Note: the PDK is modified. The flow below ran on IHP SG13G2 with a modified .lib file, in which the cells' delays, pin capacitances and power were randomly rescaled. The results are therefore not those of the original IHP SG13G2. The other PDK files (.lef, .gds, wire RC) are unchanged.

===== src/rtl/usb_cmd_reader.sv =====
// FX2 slave-FIFO command reader: pulls fixed-size frames from EP2 OUT and offers them
// on a valid/ready port. Define USB_CMD_CHECKSUM_EN for 5-byte frames with an XOR check byte.
module usb_cmd_reader #(
  parameter int RD_PULSE = 2,
  parameter int RECOVER  = 3,
  parameter int TIMEOUT  = 1024
) (
  input  logic        mclk_i,
  input  logic        reset_i,
  input  logic [7:0]  usb_d_i,
  input  logic        usb_flaga_i,
  output logic [1:0]  usb_fifoadr_o,
  output logic        usb_sloe_o,
  output logic        usb_slrd_o,
  output logic        cmd_valid_o,
  input  logic        cmd_ready_i,
  output logic [7:0]  cmd_op_o,
  output logic [23:0] cmd_arg_o,
  output logic        cmd_err_o
);
`ifdef USB_CMD_CHECKSUM_EN
  localparam int NBYTES = 5;
`else
  localparam int NBYTES = 4;
`endif

  typedef enum logic [2:0] {S_IDLE, S_OE_SETUP, S_STROBE, S_RECOVER, S_HOLD} state_t;

  state_t      state_q, state_d;
  logic [7:0]  ph_q, ph_d;
  logic [2:0]  idx_q, idx_d;
  logic [15:0] tmo_q, tmo_d;
  logic [7:0]  op_q, op_d;
  logic [23:0] arg_q, arg_d;
  logic        valid_q, valid_d;
  logic        err_q, err_d;
  logic        done_q, done_d;
  logic        flag_s1_q, flag_s2_q;
  logic        sloe_q, slrd_q;
  logic        capture;

  always_comb begin
    state_d = state_q;
    ph_d    = ph_q;
    idx_d   = idx_q;
    tmo_d   = tmo_q;
    op_d    = op_q;
    arg_d   = arg_q;
    valid_d = valid_q;
    err_d   = 1'b0;
    done_d  = done_q;
    capture = 1'b0;
    case (state_q)
      S_IDLE:     if (flag_s2_q && !valid_q) state_d = S_OE_SETUP;
      S_OE_SETUP: begin
        state_d = S_STROBE;
        ph_d    = '0;
      end
      S_STROBE: begin
        if (ph_q == 8'(RD_PULSE - 1)) begin
          capture = 1'b1;
          state_d = S_RECOVER;
          ph_d    = '0;
        end else begin
          ph_d = ph_q + 8'd1;
        end
      end
      S_RECOVER: begin
        // Chain straight into the next read so a full FIFO streams at one byte per pass.
        if (ph_q == 8'(RECOVER - 1)) begin
          if (done_q) begin
            state_d = S_HOLD;
            valid_d = 1'b1;
            done_d  = 1'b0;
          end else if (flag_s2_q && !valid_q) begin
            state_d = S_OE_SETUP;
          end else begin
            state_d = S_IDLE;
          end
        end else begin
          ph_d = ph_q + 8'd1;
        end
      end
      S_HOLD: begin
        if (valid_q && cmd_ready_i) begin
          state_d = S_IDLE;
          valid_d = 1'b0;
        end
      end
      default: state_d = S_IDLE;
    endcase

    // A capture always beats the inter-byte timeout.
    if (capture) begin
      tmo_d = '0;
      case (idx_q)
        3'd0:    op_d          = usb_d_i;
        3'd1:    arg_d[23:16]  = usb_d_i;
        3'd2:    arg_d[15:8]   = usb_d_i;
        3'd3:    arg_d[7:0]    = usb_d_i;
        default: ;
      endcase
      if (idx_q == 3'(NBYTES - 1)) begin
        idx_d = '0;
`ifdef USB_CMD_CHECKSUM_EN
        done_d = (usb_d_i == (op_q ^ arg_q[23:16] ^ arg_q[15:8] ^ arg_q[7:0]));
        err_d  = (usb_d_i != (op_q ^ arg_q[23:16] ^ arg_q[15:8] ^ arg_q[7:0]));
`else
        done_d = 1'b1;
`endif
      end else begin
        idx_d = idx_q + 3'd1;
      end
    end else if (state_q == S_IDLE && idx_q != 3'd0) begin
      if (tmo_q == 16'(TIMEOUT - 1)) begin
        tmo_d = '0;
        idx_d = '0;
        err_d = 1'b1;
      end else begin
        tmo_d = tmo_q + 16'd1;
      end
    end else if (idx_q == 3'd0) begin
      tmo_d = '0;
    end
  end

  always_ff @(posedge mclk_i) begin
    if (reset_i) begin
      state_q   <= S_IDLE;
      ph_q      <= '0;
      idx_q     <= '0;
      tmo_q     <= '0;
      op_q      <= '0;
      arg_q     <= '0;
      valid_q   <= 1'b0;
      err_q     <= 1'b0;
      done_q    <= 1'b0;
      flag_s1_q <= 1'b0;
      flag_s2_q <= 1'b0;
      sloe_q    <= 1'b1;
      slrd_q    <= 1'b1;
    end else begin
      state_q   <= state_d;
      ph_q      <= ph_d;
      idx_q     <= idx_d;
      tmo_q     <= tmo_d;
      op_q      <= op_d;
      arg_q     <= arg_d;
      valid_q   <= valid_d;
      err_q     <= err_d;
      done_q    <= done_d;
      flag_s1_q <= usb_flaga_i;
      flag_s2_q <= flag_s1_q;
      // Strobes come from flops so the FX2 never sees a decode glitch.
      sloe_q    <= !(state_d == S_OE_SETUP || state_d == S_STROBE || state_d == S_RECOVER);
      slrd_q    <= (state_d != S_STROBE);
    end
  end

  assign usb_fifoadr_o = 2'b00;
  assign usb_sloe_o    = sloe_q;
  assign usb_slrd_o    = slrd_q;
  assign cmd_valid_o   = valid_q;
  assign cmd_op_o      = op_q;
  assign cmd_arg_o     = arg_q;
  assign cmd_err_o     = err_q;

endmodule


===== config.mk =====
export PLATFORM = ihp-sg13g2
export DESIGN_NAME = usb_cmd_reader
export DESIGN_NICKNAME = d
export VERILOG_FILES = /design/src/rtl/usb_cmd_reader.sv
export SDC_FILE = /design/constraint.sdc
export NUM_CORES = 1
export LEC_CHECK = 0
export BUFFER_PORTS_ARGS = -buffer_cell sg13g2_buf_4
export CAP_MARGIN = 15
export CORE_ASPECT_RATIO = 1.25
export CORE_MARGIN = 20
export CORE_UTILIZATION = 57
export CTS_CLUSTER_DIAMETER = 40
export DETAILED_ROUTE_END_ITERATION = 6
export LIB_FILES = /design/modified/sg13g2_stdcell_typ_1p20V_25C.lib
export PLACE_DENSITY = 0.83
export SKIP_CTS_REPAIR_TIMING = 1
export SYNTH_ARGS = -nofsm -noshare
export SYNTH_HDL_FRONTEND = slang
export SYNTH_SLANG_ARGS = --single-unit

===== constraint.sdc =====
create_clock -name mclk_i -period 1.8 [get_ports mclk_i]
set_input_delay 0.36 -clock mclk_i [delete_from_list [all_inputs] [get_ports mclk_i]]
set_output_delay 0.36 -clock mclk_i [all_outputs]
set_load 0.02 [all_outputs]

===== ihp-sg13g2_excerpts/config.mk =====
# Some lines of ihp-sg13g2/config.mk
# A value set with ?= is a default, which the design's own settings replace.
export DONT_USE_CELLS += \
sg13g2_lgcp_1 \
sg13g2_sighold \
sg13g2_slgcp_1 \
sg13g2_dfrbp_2
export CORE_MARGIN ?= 17.5
export PLACE_DENSITY ?= 0.65
export MIN_ROUTING_LAYER    ?= Metal2
export MAX_ROUTING_LAYER    ?= Metal5

===== ihp-sg13g2_excerpts/tech.lef =====
# Some lines of ihp-sg13g2/lef/sg13g2_tech.lef
LAYER Metal1
  TYPE ROUTING ;
  DIRECTION HORIZONTAL ;
  PITCH 0.42 ;
  WIDTH 0.16 ;
END Metal1
LAYER Metal2
  TYPE ROUTING ;
  DIRECTION VERTICAL ;
  PITCH 0.48 ;
  WIDTH 0.20 ;
END Metal2
LAYER Metal3
  TYPE ROUTING ;
  DIRECTION HORIZONTAL ;
  PITCH 0.42 ;
  WIDTH 0.20 ;
END Metal3
LAYER Metal4
  TYPE ROUTING ;
  DIRECTION VERTICAL ;
  PITCH 0.48 ;
  WIDTH 0.20 ;
END Metal4
LAYER Metal5
  TYPE ROUTING ;
  DIRECTION HORIZONTAL ;
  PITCH 0.42 ;
  WIDTH 0.20 ;
END Metal5
# Some lines of ihp-sg13g2/lef/sg13g2_stdcell.lef
SITE CoreSite
  CLASS CORE ;
  SIZE 0.48 BY 3.78 ;
END CoreSite

===== ihp-sg13g2_excerpts/setRC.tcl =====
# Some lines of ihp-sg13g2/setRC.tcl
# kohm/um and pF/um, for estimates until the routed wires are extracted.
set_layer_rc -layer Metal2 -resistance 2.53519E-03 -capacitance 1.69121E-04
set_layer_rc -layer Metal3 -resistance 1.54329E-03 -capacitance 1.82832E-04
set_layer_rc -layer Metal4 -resistance 6.31424E-04 -capacitance 1.66454E-04
set_layer_rc -layer Metal5 -resistance 6.84051E-04 -capacitance 8.57431E-05
set_wire_rc -signal -resistance 2.07259E-03 -capacitance 1.73072E-04
set_wire_rc -clock -resistance 2.48603E-03 -capacitance 1.44812E-04

===== ihp-sg13g2_excerpts/modified/cells.lib =====
/* modified .lib: these are not the original PDK's values */
/* Excerpt of the modified library that the flow read. It holds, for a selection of cell families,
   the type with the most total area after synthesis of run 1. It also covers part of the worst
   setup path after synthesis of run 1. Delay tables are given for some arcs of that path, cut to
   the rows and columns near its slews and loads. The other tables are samples, cut to their first
   index points. Everything else is left out. */
/* /design/modified/sg13g2_stdcell_typ_1p20V_25C.lib (modified) */
library (sg13g2_stdcell_typ_1p20V_25C) {
  delay_model : table_lookup;
  capacitive_load_unit (1,pf);
  leakage_power_unit : "1pW";
  time_unit : "1ns";
  voltage_unit : "1V";
  nom_voltage : 1.2;
  power_lut_template (POWER_7x7ds1) {
    variable_1 : input_transition_time;
    variable_2 : total_output_net_capacitance;
  }
  lu_table_template (TIMING_DELAY_7x7ds1) {
    variable_1 : input_net_transition;
    variable_2 : total_output_net_capacitance;
  }
  power_lut_template (passive_POWER_7x1ds1) {
    variable_1 : input_transition_time;
  }
  cell (sg13g2_a21oi_1) {
    area : 9.072;
    cell_leakage_power : 51.5147;
    pin (Y) {
      direction : "output";
      function : "!((A1*A2)+B1)";
      timing () {
        related_pin : "A1";
        timing_sense : negative_unate;
        timing_type : combinational;
        cell_rise (TIMING_DELAY_7x7ds1) {
          index_1 ("0.0186, 0.0966");
          index_2 ("0.001, 0.0234");
          values ( \
            "0.0633288, 0.241249", \
            "0.0980745, 0.285069" \
          );
        }
      }
      internal_power () {
        related_pin : "B1";
        rise_power (POWER_7x7ds1) {
          index_1 ("0.0186, 0.0966");
          index_2 ("0.001, 0.0234, 0.039");
          values ( \
            "0.00189611, 0.00227442, 0.00223953", \
            "0.00184585, 0.00206401, 0.00210462" \
          );
        }
      }
    }
    pin (A1) {
      direction : "input";
      capacitance : 0.00304406;
    }
    pin (A2) {
      direction : "input";
      capacitance : 0.00307998;
    }
    pin (B1) {
      direction : "input";
      capacitance : 0.00290707;
    }
  }
  cell (sg13g2_and3_1) {
    area : 12.7008;
    cell_leakage_power : 92.3971;
    pin (X) {
      direction : "output";
      function : "(A*B*C)";
    }
    pin (A) {
      direction : "input";
      capacitance : 0.00296679;
    }
    pin (B) {
      direction : "input";
      capacitance : 0.00294186;
    }
    pin (C) {
      direction : "input";
      capacitance : 0.0029513;
    }
  }
  cell (sg13g2_and4_1) {
    area : 14.5152;
    pin (X) {
      direction : "output";
      function : "(A*B*C*D)";
      timing () {
        related_pin : "C";
        timing_sense : positive_unate;
        timing_type : combinational;
        cell_rise (TIMING_DELAY_7x7ds1) {
          index_1 ("0.0966, 0.174, 0.3294");
          index_2 ("0.001, 0.0234");
          values ( \
            "0.188583, 0.284612", \
            "0.213395, 0.310745", \
            "0.252461, 0.353442" \
          );
        }
      }
    }
    pin (A) {
      direction : "input";
      capacitance : 0.00277263;
    }
    pin (B) {
      direction : "input";
      capacitance : 0.00292007;
    }
    pin (C) {
      direction : "input";
      capacitance : 0.00291469;
    }
    pin (D) {
      direction : "input";
      capacitance : 0.00292401;
    }
  }
  cell (sg13g2_buf_2) {
    area : 9.072;
    cell_leakage_power : 143.421;
    pin (X) {
      direction : "output";
      function : "A";
    }
    pin (A) {
      direction : "input";
      capacitance : 0.00288119;
    }
  }
  cell (sg13g2_buf_4) {
    area : 14.5152;
    pin (X) {
      direction : "output";
      function : "A";
      timing () {
        related_pin : "A";
        timing_sense : positive_unate;
        timing_type : combinational;
        cell_rise (TIMING_DELAY_7x7ds1) {
          index_1 ("0.0186, 0.0966, 0.174");
          index_2 ("0.001, 0.0936");
          values ( \
            "0.110546, 0.228496", \
            "0.175597, 0.295392", \
            "0.221628, 0.345281" \
          );
        }
      }
    }
    pin (A) {
      direction : "input";
      capacitance : 0.00407237;
    }
  }
  cell (sg13g2_dfrbpq_1) {
    area : 48.9888;
    cell_leakage_power : 393.097;
    pin (Q) {
      direction : "output";
      function : "IQ";
      timing () {
        related_pin : "CLK";
        timing_sense : non_unate;
        timing_type : rising_edge;
        cell_rise (TIMING_DELAY_7x7ds1) {
          index_1 ("0.0186, 0.0966, 0.174");
          index_2 ("0.001, 0.0234");
          values ( \
            "0.157875, 0.223772", \
            "0.195822, 0.262299", \
            "0.221748, 0.288102" \
          );
        }
      }
    }
    pin (CLK) {
      direction : "input";
      capacitance : 0.00315744;
      internal_power () {
        rise_power (passive_POWER_7x1ds1) {
          index_1 ("0.0186, 0.0966");
          values ( \
            "0.00950025, 0.00916803" \
          );
        }
      }
    }
    pin (D) {
      direction : "input";
      capacitance : 0.00161837;
    }
    pin (RESET_B) {
      direction : "input";
      capacitance : 0.00579879;
    }
    ff (IQ,IQN) {
      clear : "RESET_B'";
      clocked_on : "CLK";
      next_state : "D";
    }
  }
  cell (sg13g2_inv_1) {
    area : 5.4432;
    cell_leakage_power : 47.8824;
    pin (Y) {
      direction : "output";
      function : "!(A)";
      timing () {
        related_pin : "A";
        timing_sense : negative_unate;
        timing_type : combinational;
        cell_rise (TIMING_DELAY_7x7ds1) {
          index_1 ("0.0186, 0.0966");
          index_2 ("0.001, 0.0234");
          values ( \
            "0.0224155, 0.0925376", \
            "0.0434184, 0.138843" \
          );
        }
      }
    }
    pin (A) {
      direction : "input";
      capacitance : 0.0031542;
    }
  }
  cell (sg13g2_mux2_1) {
    area : 18.144;
    cell_leakage_power : 179.827;
    pin (X) {
      direction : "output";
      function : "(!S*A0)+(S*A1)";
      timing () {
        related_pin : "A0";
        timing_sense : positive_unate;
        timing_type : combinational;
        cell_rise (TIMING_DELAY_7x7ds1) {
          index_1 ("0.0186, 0.0966, 0.174");
          index_2 ("0.001, 0.0234");
          values ( \
            "0.110423, 0.209128", \
            "0.16006, 0.25923", \
            "0.193837, 0.294255" \
          );
        }
      }
    }
    pin (A0) {
      direction : "input";
      capacitance : 0.00236347;
    }
    pin (A1) {
      direction : "input";
      capacitance : 0.00245192;
    }
    pin (S) {
      direction : "input";
      capacitance : 0.00429276;
    }
  }
  cell (sg13g2_nand2_1) {
    area : 7.2576;
    cell_leakage_power : 30.0609;
    pin (Y) {
      direction : "output";
      function : "!(A*B)";
      timing () {
        related_pin : "B";
        timing_sense : negative_unate;
        timing_type : combinational;
        cell_fall (TIMING_DELAY_7x7ds1) {
          index_1 ("0.0186, 0.0966");
          index_2 ("0.001, 0.0234");
          values ( \
            "0.0389176, 0.142274", \
            "0.0662608, 0.183217" \
          );
        }
      }
      internal_power () {
        related_pin : "B";
        rise_power (POWER_7x7ds1) {
          index_1 ("0.0186, 0.0966, 0.174");
          index_2 ("0.001, 0.0234");
          values ( \
            "0.00182224, 0.00196007", \
            "0.00167973, 0.0018329", \
            "0.00178841, 0.00177529" \
          );
        }
      }
    }
    pin (A) {
      direction : "input";
      capacitance : 0.00268391;
    }
    pin (B) {
      direction : "input";
      capacitance : 0.00276965;
    }
  }
  cell (sg13g2_nor2_1) {
    area : 7.2576;
    cell_leakage_power : 47.2664;
    pin (Y) {
      direction : "output";
      function : "!(A+B)";
    }
    pin (A) {
      direction : "input";
      capacitance : 0.00364882;
    }
    pin (B) {
      direction : "input";
      capacitance : 0.00350287;
    }
  }
  cell (sg13g2_nor2b_2) {
    area : 12.7008;
    pin (Y) {
      direction : "output";
      function : "!(A+!B_N)";
      timing () {
        related_pin : "B_N";
        timing_sense : positive_unate;
        timing_type : combinational;
        cell_rise (TIMING_DELAY_7x7ds1) {
          index_1 ("0.0186, 0.0966");
          index_2 ("0.001, 0.0468, 0.078");
          values ( \
            "0.10998, 0.299575, 0.425292", \
            "0.163218, 0.352978, 0.479094" \
          );
        }
      }
    }
    pin (A) {
      direction : "input";
      capacitance : 0.00680598;
    }
    pin (B_N) {
      direction : "input";
      capacitance : 0.00321656;
    }
  }
  cell (sg13g2_o21ai_1) {
    area : 9.072;
    cell_leakage_power : 75.984;
    pin (Y) {
      direction : "output";
      function : "!((A1+A2)*B1)";
      timing () {
        related_pin : "A1";
        timing_sense : negative_unate;
        timing_type : combinational;
        cell_rise (TIMING_DELAY_7x7ds1) {
          index_1 ("0.0186, 0.0966, 0.174");
          index_2 ("0.001, 0.0234");
          values ( \
            "0.104273, 0.348858", \
            "0.148743, 0.39941", \
            "0.177659, 0.442673" \
          );
        }
      }
    }
    pin (A1) {
      direction : "input";
      capacitance : 0.0028321;
    }
    pin (A2) {
      direction : "input";
      capacitance : 0.0028061;
    }
    pin (B1) {
      direction : "input";
      capacitance : 0.00269609;
    }
  }
  cell (sg13g2_or3_1) {
    area : 12.7008;
    cell_leakage_power : 49.9884;
    pin (X) {
      direction : "output";
      function : "(A+B+C)";
      timing () {
        related_pin : "A";
        timing_sense : positive_unate;
        timing_type : combinational;
        cell_rise (TIMING_DELAY_7x7ds1) {
          index_1 ("0.0186, 0.0966, 0.174");
          index_2 ("0.001, 0.0234");
          values ( \
            "0.0761766, 0.155992", \
            "0.124422, 0.204703", \
            "0.157222, 0.238792" \
          );
        }
      }
    }
    pin (A) {
      direction : "input";
      capacitance : 0.00225698;
    }
    pin (B) {
      direction : "input";
      capacitance : 0.00219904;
    }
    pin (C) {
      direction : "input";
      capacitance : 0.00209068;
    }
  }
  cell (sg13g2_tiehi) {
    area : 7.2576;
    cell_leakage_power : 25.5491;
    pin (L_HI) {
      direction : "output";
      function : "1";
    }
  }
  cell (sg13g2_xor2_1) {
    area : 14.5152;
    cell_leakage_power : 110.89;
    pin (X) {
      direction : "output";
      function : "(A^B)";
      timing () {
        related_pin : "A";
        timing_sense : non_unate;
        timing_type : combinational;
        cell_rise (TIMING_DELAY_7x7ds1) {
          index_1 ("0.0186, 0.0966");
          index_2 ("0.001, 0.0234, 0.039");
          values ( \
            "0.0816294, 0.265027, 0.390636", \
            "0.121402, 0.311036, 0.437054" \
          );
        }
      }
    }
    pin (A) {
      direction : "input";
      capacitance : 0.00689432;
    }
    pin (B) {
      direction : "input";
      capacitance : 0.00616273;
    }
  }
}

Results with the modified .lib:
# Word-level counts from Yosys, hierarchy flattened
# Index checks and enable logic that the tools add are counted.
# totals
register_bits	69
input_bits	12
out_inout_bits	38
wordCells	89
# classes
addsub	3
n_eq_ne	18
mux	28
bitwise_logic	1
n_reduce_logical	24
# op_table
cell	count
$mux 16	3
$mux 3	9
$pmux 8 s3	1
$eq 3x2->1 const B	6
$add 16x1->16 const B	1
$eq 16x10->1 const B	1
$mux 8	2
$pmux 3 s5	1
$reduce_and 2->1	6
$mux 1	11
$eq 3x1->1 const B	3
$add 8x1->8 const B	1
$eq 8x1->1 const B	1
$eq 8x2->1 const B	1
$ne 2x2->1 const B	4
$reduce_bool 2->1	4
$logic_not 3->1	2
$reduce_bool 3->1	2
$reduce_and 4->1	1
$add 3x1->3 const B	1
$eq 3x3->1 const B	1
$logic_and 1x1->1	3
$ne 3x2->1 const B	1
$reduce_or 3->1	1
other kinds (5)	7

# Logic depth before layout (Yosys ltp)
# Gate-level depths: netlist of run 1.
# logic_depth
ltp_word	10
depth_mapped	8
mapped_depth_nobuf	5

# Worst setup path after synthesis of run 1
# OpenSTA, ideal clock, no wires.
# synth_timing
path_kind	reg2reg
start	register state_q[1]
end	register op_q[7] (netlist: cmd_op_o[7])
setup_ns	0.139
t_arrival_ns	1.398
required_ns	1.661
setup_slack_ns	0.263
stages_incl_launch_ff	9
path_buffers	3
synth_period_minus_slack_ns	1.537
path_cell_list	dfrbpq_1 > buf_8 > nor2b_2 > and4_1 > buf_4 > and3_1 > buf_2 > nand2_1 > a21oi_1
# synth_between
elab_chain_cells	3
# synth_rtl
item	line_no	source
start, declared	29	state_t state_q, state_d;
start signal, assigned	143	state_q <= state_d;
$eq 3x2->1	53	case (state_q)
$mux 1	53	
$reduce_and 2->1 (no source line)	--	
end signal, assigned	147	op_q <= op_d;
end, declared	33	logic [7:0] op_q, op_d;
# No other way between the ends.
# A chain may end at the register's enable or synchronous reset.

# Worst setup path in the final report of run 1
# layout_timing
start	register ph_q[3]
end	register arg_q[6] (netlist: cmd_arg_o[6])
# layout_between
elab_chain_cells	4
# layout_rtl
item	line_no	source
start, declared	30	logic [7:0] ph_q, ph_d;
start signal, assigned	144	ph_q <= ph_d;
$eq 8x1->1	60	if (ph_q == 8'(RD_PULSE - 1)) begin
$mux 1	60	
$mux 1	53	
$reduce_and 2->1 (no source line)	--	
end signal, assigned	148	arg_q <= arg_d;
end, declared	34	logic [23:0] arg_q, arg_d;
# No other way between the ends.

# Use of the excerpt's cells after synthesis of run 1
# synth_cell_usage
cell_type	count	area_um2
dfrbpq_1	69	3380.2
nand2_1	74	537.1
a21oi_1	46	417.3
nor2_1	32	232.2
xor2_1	7	101.6
o21ai_1	11	99.8
buf_2	9	81.6
and3_1	6	76.2
or3_1	4	50.8
and4_1	3	43.5
inv_1	8	43.5
buf_4	2	29.0
mux2_1	1	18.1
nor2b_2	1	12.7
tiehi	1	7.3
other types (18)	85	908.9
total	359	6040.1

# Worst setup path after synthesis of run 1, arc by arc
# OpenSTA, ideal clock, no wires.
# synth_launch
path_kind	reg2reg
launch_clk_at_ns	0.0000
# synth_path_arcs
cell_type	pins	edge_in_out	input_transition_ns	load_pF	cell_delay_ns	t_out_ns
dfrbpq_1	CLK to Q	rise to rise	0.0000	0.0096	0.1740	0.1740
buf_8	A to X	rise to rise	0.0506	0.0306	0.1296	0.3036
nor2b_2	B_N to Y	rise to rise	0.0469	0.0266	0.2353	0.5389
and4_1	C to X	rise to rise	0.1786	0.0042	0.2287	0.7676
buf_4	A to X	rise to rise	0.0554	0.0266	0.1740	0.9416
and3_1	B to X	rise to rise	0.0697	0.0029	0.1446	1.0862
buf_2	A to X	rise to rise	0.0417	0.0230	0.1577	1.2438
nand2_1	B to Y	rise to fall	0.0912	0.0031	0.0751	1.3189
a21oi_1	A1 to Y	fall to rise	0.0423	0.0016	0.0788	1.3977
# synth_capture
t_arrival_ns	1.3977
required_ns	1.6608
setup_slack_ns	0.2631

Results with the modified .lib:
==> results.md, run 1 <==
Cells and area:
- The fill cell total of the finished layout is 411.
- The net count of the finished layout is 515.
- The ratio of cells with drive above 1 in the final layout is 19.3%.
- The number of antenna cells inserted is 0.
- The layout overhead on the synthesized area is 30.0%.

Worst setup path:
- The largest delay contributor family on the critical path is simple AND/OR/NAND/NOR gates.
- The kind of end point of the critical path is a flip-flop.
- The critical setup path kind is flip-flop to flip-flop.
- Walking the worst path, the cells encountered are nor4_2, and4_2, nand4_1, buf_1, nand2_1, a21oi_2.
- The count of buffer and inverter cells on the critical path is 1.
- The sort of element at the start of the critical path is a flip-flop.
- The slowest stage of the critical path is the sg13g2_and4_2 cell.
- The worst endpoint required time is 2.24 ns.
- The largest stage delay on the critical path is 0.39 ns.
- The number of cells on the critical path is 6.
- The worst endpoint data arrival time is 2.24 ns.
- For the worst flop-to-flop path, the logic depth is 6.
- The peak fanout along the critical path is 8.

Global route:
- The largest net degree at the start of global routing is 17.
- The number of antenna violations at the first check in global routing came to 0.
- The global-route congestion overflow total is 0.
- The via count of the first global-routing pass is 2796.
- The first global-routing pass estimated 17400 µm of wire.
- Global routing used 7.63% of the available tracks.

Die:
- The number of rows in the core area is 29.
- The design received a total of 0 well taps at floorplan.
- The y dimension of the die is 155 µm.
- The top-level I/O count is 50.
- From left edge to right edge, the die measures 132 µm.
- The core region is 10100 µm².
- The initial utilization of the core area, before any placement, comes to 60.1%.
- The total die area is 20500 µm².

Routing:
- The via count is 2894.
- The average detailed-routed wire length per instance is 22.1 µm.
- In this run the remaining antenna-violating nets after routing total 0.
- The number of violations reported at the end of detailed-routing iteration 0 is 236.
- The total wire length after detailed routing is 11300 µm.
- After detailed routing, the number of remaining DRC violations is 0.
- Dividing the detail-routed via count by the number of cells gives 5.65.
- For this run, the detailed router's first-pass iteration total came to 5.

Yosys:
- The flip-flop cell with the highest count after synthesis is sg13g2_dfrbpq_1.
- Synthesis produced a netlist whose cell count is 359.
- After synthesis the cells add up to 6040 µm².
- The number of library cell types mapped by synthesis is 33.
- The mean instance size in the synthesized netlist is 16.8 µm².
- The register area share after synthesis is 56.0%.
- The count of warnings emitted by yosys is 1.
- Counting flops and latches in the post-synthesis netlist gives 69.

Power and ir drop:
- For this design the ratio of total power to cell area is 361 nW/µm².
- The overall power is 0.00283 W.
- The maximum VDD drop is 2.96 mV.
- Summed over all cells, the static leakage comes to 108 nW.

Timing:
- The worst-case headroom to the max-slew limit is 82.1%.
- Setup violations remaining at the end of the flow were counted as 0.
- The worst path in the final design needs a cycle of 1.79 ns, including I/O delays and setup.
- Summed over all failing endpoints, the final setup total negative slack is 0 ns.
- The final hold violation count was 0.
- Setup repair after global routing could not meet its margin everywhere.
- For the final database, setup skew stands at 0.00452 ns.
- The worst path uses 99.7% of the clock period.
- The number of max-fanout violations in the final report was 1.
- The count of pins over their slew limit is 0.
- The actual slew at the worst max-slew pin is 0.448 ns.
- Based on the critical path, the design can be clocked at up to 557 MHz.

Placed design:
- At the end of routability-driven placement, the weighted congestion stood at 0.495.
- The number of buffers inserted by port buffering is 47.
- The placed wire-length estimate is 8280 µm.

Clocking:
- Counting along the longest clock path gives a buffer depth of 2.
- CTS built an H-tree with a depth of 4.
- The clock buffer count from CTS is 17.
- The clock tree root buffer cell is sg13g2_buf_4.
- The clock sink count is 69.
- The clock-pin slew reported for the worst setup and hold paths after clock tree synthesis is 0.06 ns.
- The later pin in the worst-skew pair is clocked with a latency of 0.58 ns.
- The CTS tree is done.

Run status:
- The flow ran to the end, but the final reports show violations.
- The checks that failed: fanout limit.

Flow run:
- The number of max-cap violations is 0.

Worst hold path:
- The path class of the tightest hold or removal check is input pin to flip-flop.
- The worst hold path passes through 3 cells.
[state kept, by name, summed over array words and instances, names as in the netlist]
name / cells
state_q: 3
cmd_op_o: 8
done_q: 1
idx_q: 3
usb_slrd_o: 1
flag_s1_q: 1
cmd_err_o: 1
tmo_q: 16
flag_s2_q: 1
cmd_valid_o: 1
usb_sloe_o: 1
ph_q: 8
cmd_arg_o: 24
[layout make-up]
| class | instances | area [µm²] | area share (%) |
|---|---|---|---|
| clock inverters | 11 | 59.9 | 0.762 |
| flip-flops and latches | 69 | 3390 | 43.1 |
| inverters | 8 | 43.5 | 0.555 |
| tie cells | 71 | 515 | 6.56 |
| clock buffers | 17 | 392 | 4.99 |
| multi-input cells | 259 | 2460 | 31.3 |
| repair buffers | 77 | 1000 | 12.7 |
[cells in the final DEF (no fill, tap or decap), types with 2 or more instances in the layout]
cell type / count
sg13g2_nand3_1: 14
sg13g2_a21oi_2: 7
sg13g2_and3_1: 4
sg13g2_a21oi_1: 39
sg13g2_dfrbpq_1: 66
sg13g2_nor2_1: 31
sg13g2_nand2b_1: 5
sg13g2_nor3_2: 2
sg13g2_xor2_1: 7
sg13g2_o21ai_1: 11
sg13g2_and4_1: 2
sg13g2_nor3_1: 10
sg13g2_nor4_1: 3
sg13g2_buf_1: 17
sg13g2_dfrbpq_2: 3
sg13g2_inv_1: 19
sg13g2_tiehi: 69
sg13g2_nand2_2: 8
sg13g2_and3_2: 2
sg13g2_nor4_2: 3
sg13g2_and2_1: 2
sg13g2_nand4_1: 10
sg13g2_tielo: 2
sg13g2_a22oi_1: 2
sg13g2_nand2_1: 67
sg13g2_dlygate4sd3_1: 7
sg13g2_nor2b_1: 12
sg13g2_xnor2_1: 6
sg13g2_buf_4: 50
sg13g2_buf_8: 17
sg13g2_buf_2: 3
sg13g2_or3_1: 4
[cells by family after synthesis]
logic type	after synthesis	share of synthesized area, %
mux	1	0.300
compound gates	61	9.34
other cells	2	0.240
xor+xnor	13	3.12
buf+inv	29	4.30
simple gates	184	26.7
flops	69	56.0
[per-stage QoR]
step	worst slack [ns]	cells	hold WS, ns	instance area [µm²]	util [%]
4_1_cts	-0.00260	501	-0.0194	7620	75.8
5_1_grt	-0.0697	512	0.000640	7850	78.1
3_3_place_gp	0.115	473	0.283	7170	71.3
6_report	0.00621	512	0.0356	7850	78.1
3_5_place_dp	0.0314	473	0.279	7170	71.3
2_1_floorplan	0.263	428	0.278	6540	-
[worst reg2reg max path: cells and delay by family (launching register included)]
family                 cells  stage delay, ns
buffers and inverters      1            0.29
AO/OA/AOI/OAI              1            0.11
AND/OR/NAND/NOR            4            1.04
flip-flops                 1            0.22
[metal layers]
metal / vias up / global-route usage, % / routed length, µm
Metal2: 1284 / 21.2 / 6480
Metal4: 0 / 0.186 / 579
Metal1: 1493 / - / -
Metal5: - / 0 / 0
Metal3: 117 / 10.6 / 4260
[power by group]
| group | total (W) | switching (W) | internal (W) |
|---|---|---|---|
| sequential | 0.00177 | 0.00000282 | 0.00177 |
| combinational | 0.0000900 | 0.0000631 | 0.0000269 |
| clock | 0.000970 | 0.000463 | 0.000507 |
[cell usage after synthesis (4+ instances only)]
master	count	area, µm²
sg13g2_nor2_1	32	232
sg13g2_dfrbpq_1	69	3380
sg13g2_or3_1	4	50.8
sg13g2_nand2b_1	5	45.4
sg13g2_and3_1	6	76.2
sg13g2_a21oi_1	46	417
sg13g2_nor3_1	10	90.7
sg13g2_buf_2	9	81.6
sg13g2_xnor2_1	6	87.1
sg13g2_buf_1	8	58.1
sg13g2_nand2_1	74	537
sg13g2_nor2b_1	12	109
sg13g2_nand3_1	14	127
sg13g2_o21ai_1	11	99.8
sg13g2_inv_1	8	43.5
sg13g2_xor2_1	7	102
sg13g2_nand4_1	10	109
[final timing paths]
kind | start | end | slack, ns
worst max-delay path | ph_q[3] | cmd_arg_o[6] | 0.006
worst min-delay path | usb_d_i[2] | cmd_arg_o[2] | 0.04
worst max register to register | ph_q[3] | cmd_arg_o[6] | 0.006
worst min register to register | flag_s1_q | flag_s2_q | 0.30
Note: power is estimated with default switching activity, not from simulation.
==> run 2: changes to the inputs <==
--- a/config.mk
+++ b/config.mk
@@ -14,6 +14,7 @@
 export DETAILED_ROUTE_END_ITERATION = 6
 export LIB_FILES = /design/modified/sg13g2_stdcell_typ_1p20V_25C.lib
 export PLACE_DENSITY = 0.83
+export RECOVER_POWER = 100
 export SKIP_CTS_REPAIR_TIMING = 1
 export SYNTH_ARGS = -nofsm -noshare
 export SYNTH_HDL_FRONTEND = slang
Results with the modified .lib:
==> run 2 against run 1 <==
  * The run ends with fanout limit, setup timing unresolved
  * Final area decreased by 2.6%
  * Clock skew increased by 0.0018 ns
  * Routed wire length increased by 0.26%
  * First-iteration DRC count decreased by 12%
  * Register-to-register slack got worse by 0.02 ns
  * Critical path depth unchanged
  * Die area unchanged
  * Critical path type unchanged
  * Largest power group unchanged
==> results.md, run 2 (synthesis results as in run 1) <==
Run status:
- The run finished, with violations left.
- The final reports fail on fanout limit, setup timing.

Worst hold path:
- The path category of the worst min-delay check is input pin to flip-flop.

Global route:
- The global-route wire length before repair is 17400 µm.
- Entering global routing, the biggest net connects 17 pins.
- The via count of the first global-routing pass is 2796.
- The number of antenna violations at the first check in global routing came to 0.
- Across every metal layer, demand over resource in global routing totals 7.63%.
- The global-route congestion overflow total is 0.

Timing:
- Setup repair after global routing could not meet its margin everywhere.
- The worst-case headroom to the max-slew limit is 82.9%.
- Clock skew on the completed layout was measured at 0.00629 ns.
- The count of final setup violators is 2.
- The final critical path takes up 101% of the cycle.
- The number of max-fanout violations in the final report is 1.
- In the post-route analysis, the smallest setup slack over all paths is -0.0176 ns.
- The final hold violation count is 0.
- The count of pins over their slew limit came to 0.
- The actual slew at the worst max-slew pin is 0.429 ns.
- The final period demand of the worst path is 1.82 ns.
- For this run, the top clock speed supported by timing is 550 MHz.

Worst setup path:
- STA classifies the critical path endpoint as a flip-flop.
- For the worst setup path, the data required time is 2.24 ns.
- The peak fanout along the critical path is 8.
- The worst setup path is of the flip-flop to flip-flop kind.
- Across all register-to-register paths, the minimum setup slack is -0.02 ns.
- STA puts the critical path data arrival time at 2.26 ns.
- The worst setup path is launched from a flip-flop.

Cells and area:
- Counting the fill cells in the layout gives 429.
- The top cell types in the final layout, fill and taps aside, are sg13g2_tiehi, sg13g2_nand2_1, sg13g2_dfrbpq_1.
- The number of flip-flops in the largest register is 24.
- Of the cells placed in the final design, the portion with a size suffix greater than 1 is 13.7%.
- For this run, the share of the core covered by cells in the final layout is 76.1%.
- The area used by multi-input combinational logic is 2460 µm².
- The number of nets in the layout is 515.
- From synthesis to final layout, the design area changed by 26.6%.
- The number of antenna cells inserted is 0.
- Summing all flip-flop and latch instances after layout gives 3390 µm².
- The most common cell after layout, fill and taps aside is sg13g2_tiehi.
- Once layout is complete, the cells apart from fillers number 512.

Clocking:
- For the worst-skew pair, the clock arrives at the later sink with an insertion delay of 0.58 ns.
- Clock-pin slew was measured on the worst setup and hold paths at 0.06 ns.
- TritonCTS built the clock tree.
- The clock drives 69 sinks.
- The clock buffer count from CTS is 17.
- In this run the deepest clock path goes through 2 buffers.
- The number of H-tree branching levels is 4.
- The clock tree root buffer cell is sg13g2_buf_4.

Placed design:
- The number of placed instances, taps included, is 473.
- The placed wire-length estimate is 8280 µm.
- Port buffering added 47 buffers.
- The final weighted congestion in routability-driven placement is 0.495.

Power and ir drop:
- The part of the total power dissipated in combinational logic is 3.2%.
- The reported leakage power is 107 nW.
- For this design the ratio of total power to cell area is 371 nW/µm².
- IR analysis of the VDD net gives a maximum drop of 3.19 mV.
- Net switching is 18.8% of the power.
- Cell internal power was estimated by the tool at 0.00230 W.
- For this design the total switching power over the nets is 0.000531 W.
- The share of total power dissipated in the clock network is 34.3%.
- The power share of the sequential group is 62.5%.

Die:
- The horizontal extent of the die is 132 µm.
- During I/O placement, the number of pins put on the boundary was 50.
- The number of rows in the core area is 29.
- The initial utilization of the core area, before any placement, comes to 60.1%.
- The y dimension of the die is 155 µm.
- The total die area is 20500 µm².
- The placeable core region is 10100 µm².
- The count of inserted tapcells is 0.

Routing:
- For this run, design rule violations remaining after detail routing come to 0.
- The via count is 2888.
- The Metal2 wire length is 6540 µm.
- The first detailed-routing pass took 4 iterations.
- Wires add up to 11400 µm.
- The number of violations reported at the end of detailed-routing iteration 0 is 208.
- The routed length on Metal4 is 524 µm.
- The count of nets left with antenna violations once routing finished came out at 0.
- The Metal3 routed wirelength is 4290 µm.
- After detailed routing, the average wire length per cell comes to 22.2 µm.
- The ratio of routed vias to standard cells is 5.64.

Flow run:
- The number of max-cap violations is 0.
[run 2: changes by cell type in the layout (fill, tap and decap cells not counted)]
cell / delta
sg13g2_buf_4: -28
sg13g2_buf_2: -1
sg13g2_buf_1: +29
[run 2: critical path, stage by stage (launching register included)]
cell             delay, ns
sg13g2_dfrbpq_2       0.22
sg13g2_nor4_2         0.34
sg13g2_and4_2         0.40
sg13g2_nand4_1        0.19
sg13g2_buf_1          0.29
sg13g2_nand2_1        0.13
sg13g2_a21oi_2        0.10
[run 2: final timing paths]
path,startpoint,endpoint,cells after the start
setup reg to reg,ph_q[3],cmd_arg_o[6],6
hold / removal,usb_d_i[2],cmd_arg_o[2],3
hold reg to reg,flag_s1_q,flag_s2_q,1
setup / recovery,ph_q[3],cmd_arg_o[6],6
[run 2: layer usage]
metal | vias to the layer above | global-route usage (%) | share of wire [%]
Metal1 | 1492 | - | -
Metal2 | 1314 | 21.2 | 58
Metal3 | 82 | 10.6 | 38
Metal4 | 0 | 0.186 | 4.6
Metal5 | - | 0 | 0
[run 2: area by class of cell]
cell class                      count  area share [%]
Clock buffer                       17            5.12
Clock inverter                     11           0.783
Multi-Input combinational cell    259            32.1
Tie cell                           71            6.74
Sequential cell                    69            44.3
Inverter                            8           0.569
Timing Repair Buffer               77            10.4
[run 2: per-stage QoR]
| step | TNS, ns | total power, W | setup WS (ns) | hold slack [ns] | instance area (µm²) |
|---|---|---|---|---|---|
| 3_3_place_gp | 0 | 0.00188 | 0.115 | 0.283 | 7170 |
| 4_1_cts | -0.00260 | 0.00284 | -0.00260 | -0.0194 | 7620 |
| 6_report | -0.0235 | 0.00283 | -0.0176 | 0.0393 | 7650 |
| 2_1_floorplan | 0 | 0.00186 | 0.263 | 0.278 | 6540 |
| 5_1_grt | -0.514 | 0.00293 | -0.0697 | 0.000640 | 7650 |
| 3_5_place_dp | 0 | 0.00188 | 0.0314 | 0.279 | 7170 |
[run 2: power groups by stage]
stage	sequential, W	clock [W]	combinational [W]
detailed placement	0.00181	0	0.0000769
finish	0.00177	0.000972	0.0000898
floorplan	0.00181	0	0.0000491
global route	0.00177	0.00106	0.000100
global placement	0.00181	0	0.0000765
CTS	0.00177	0.000989	0.0000771
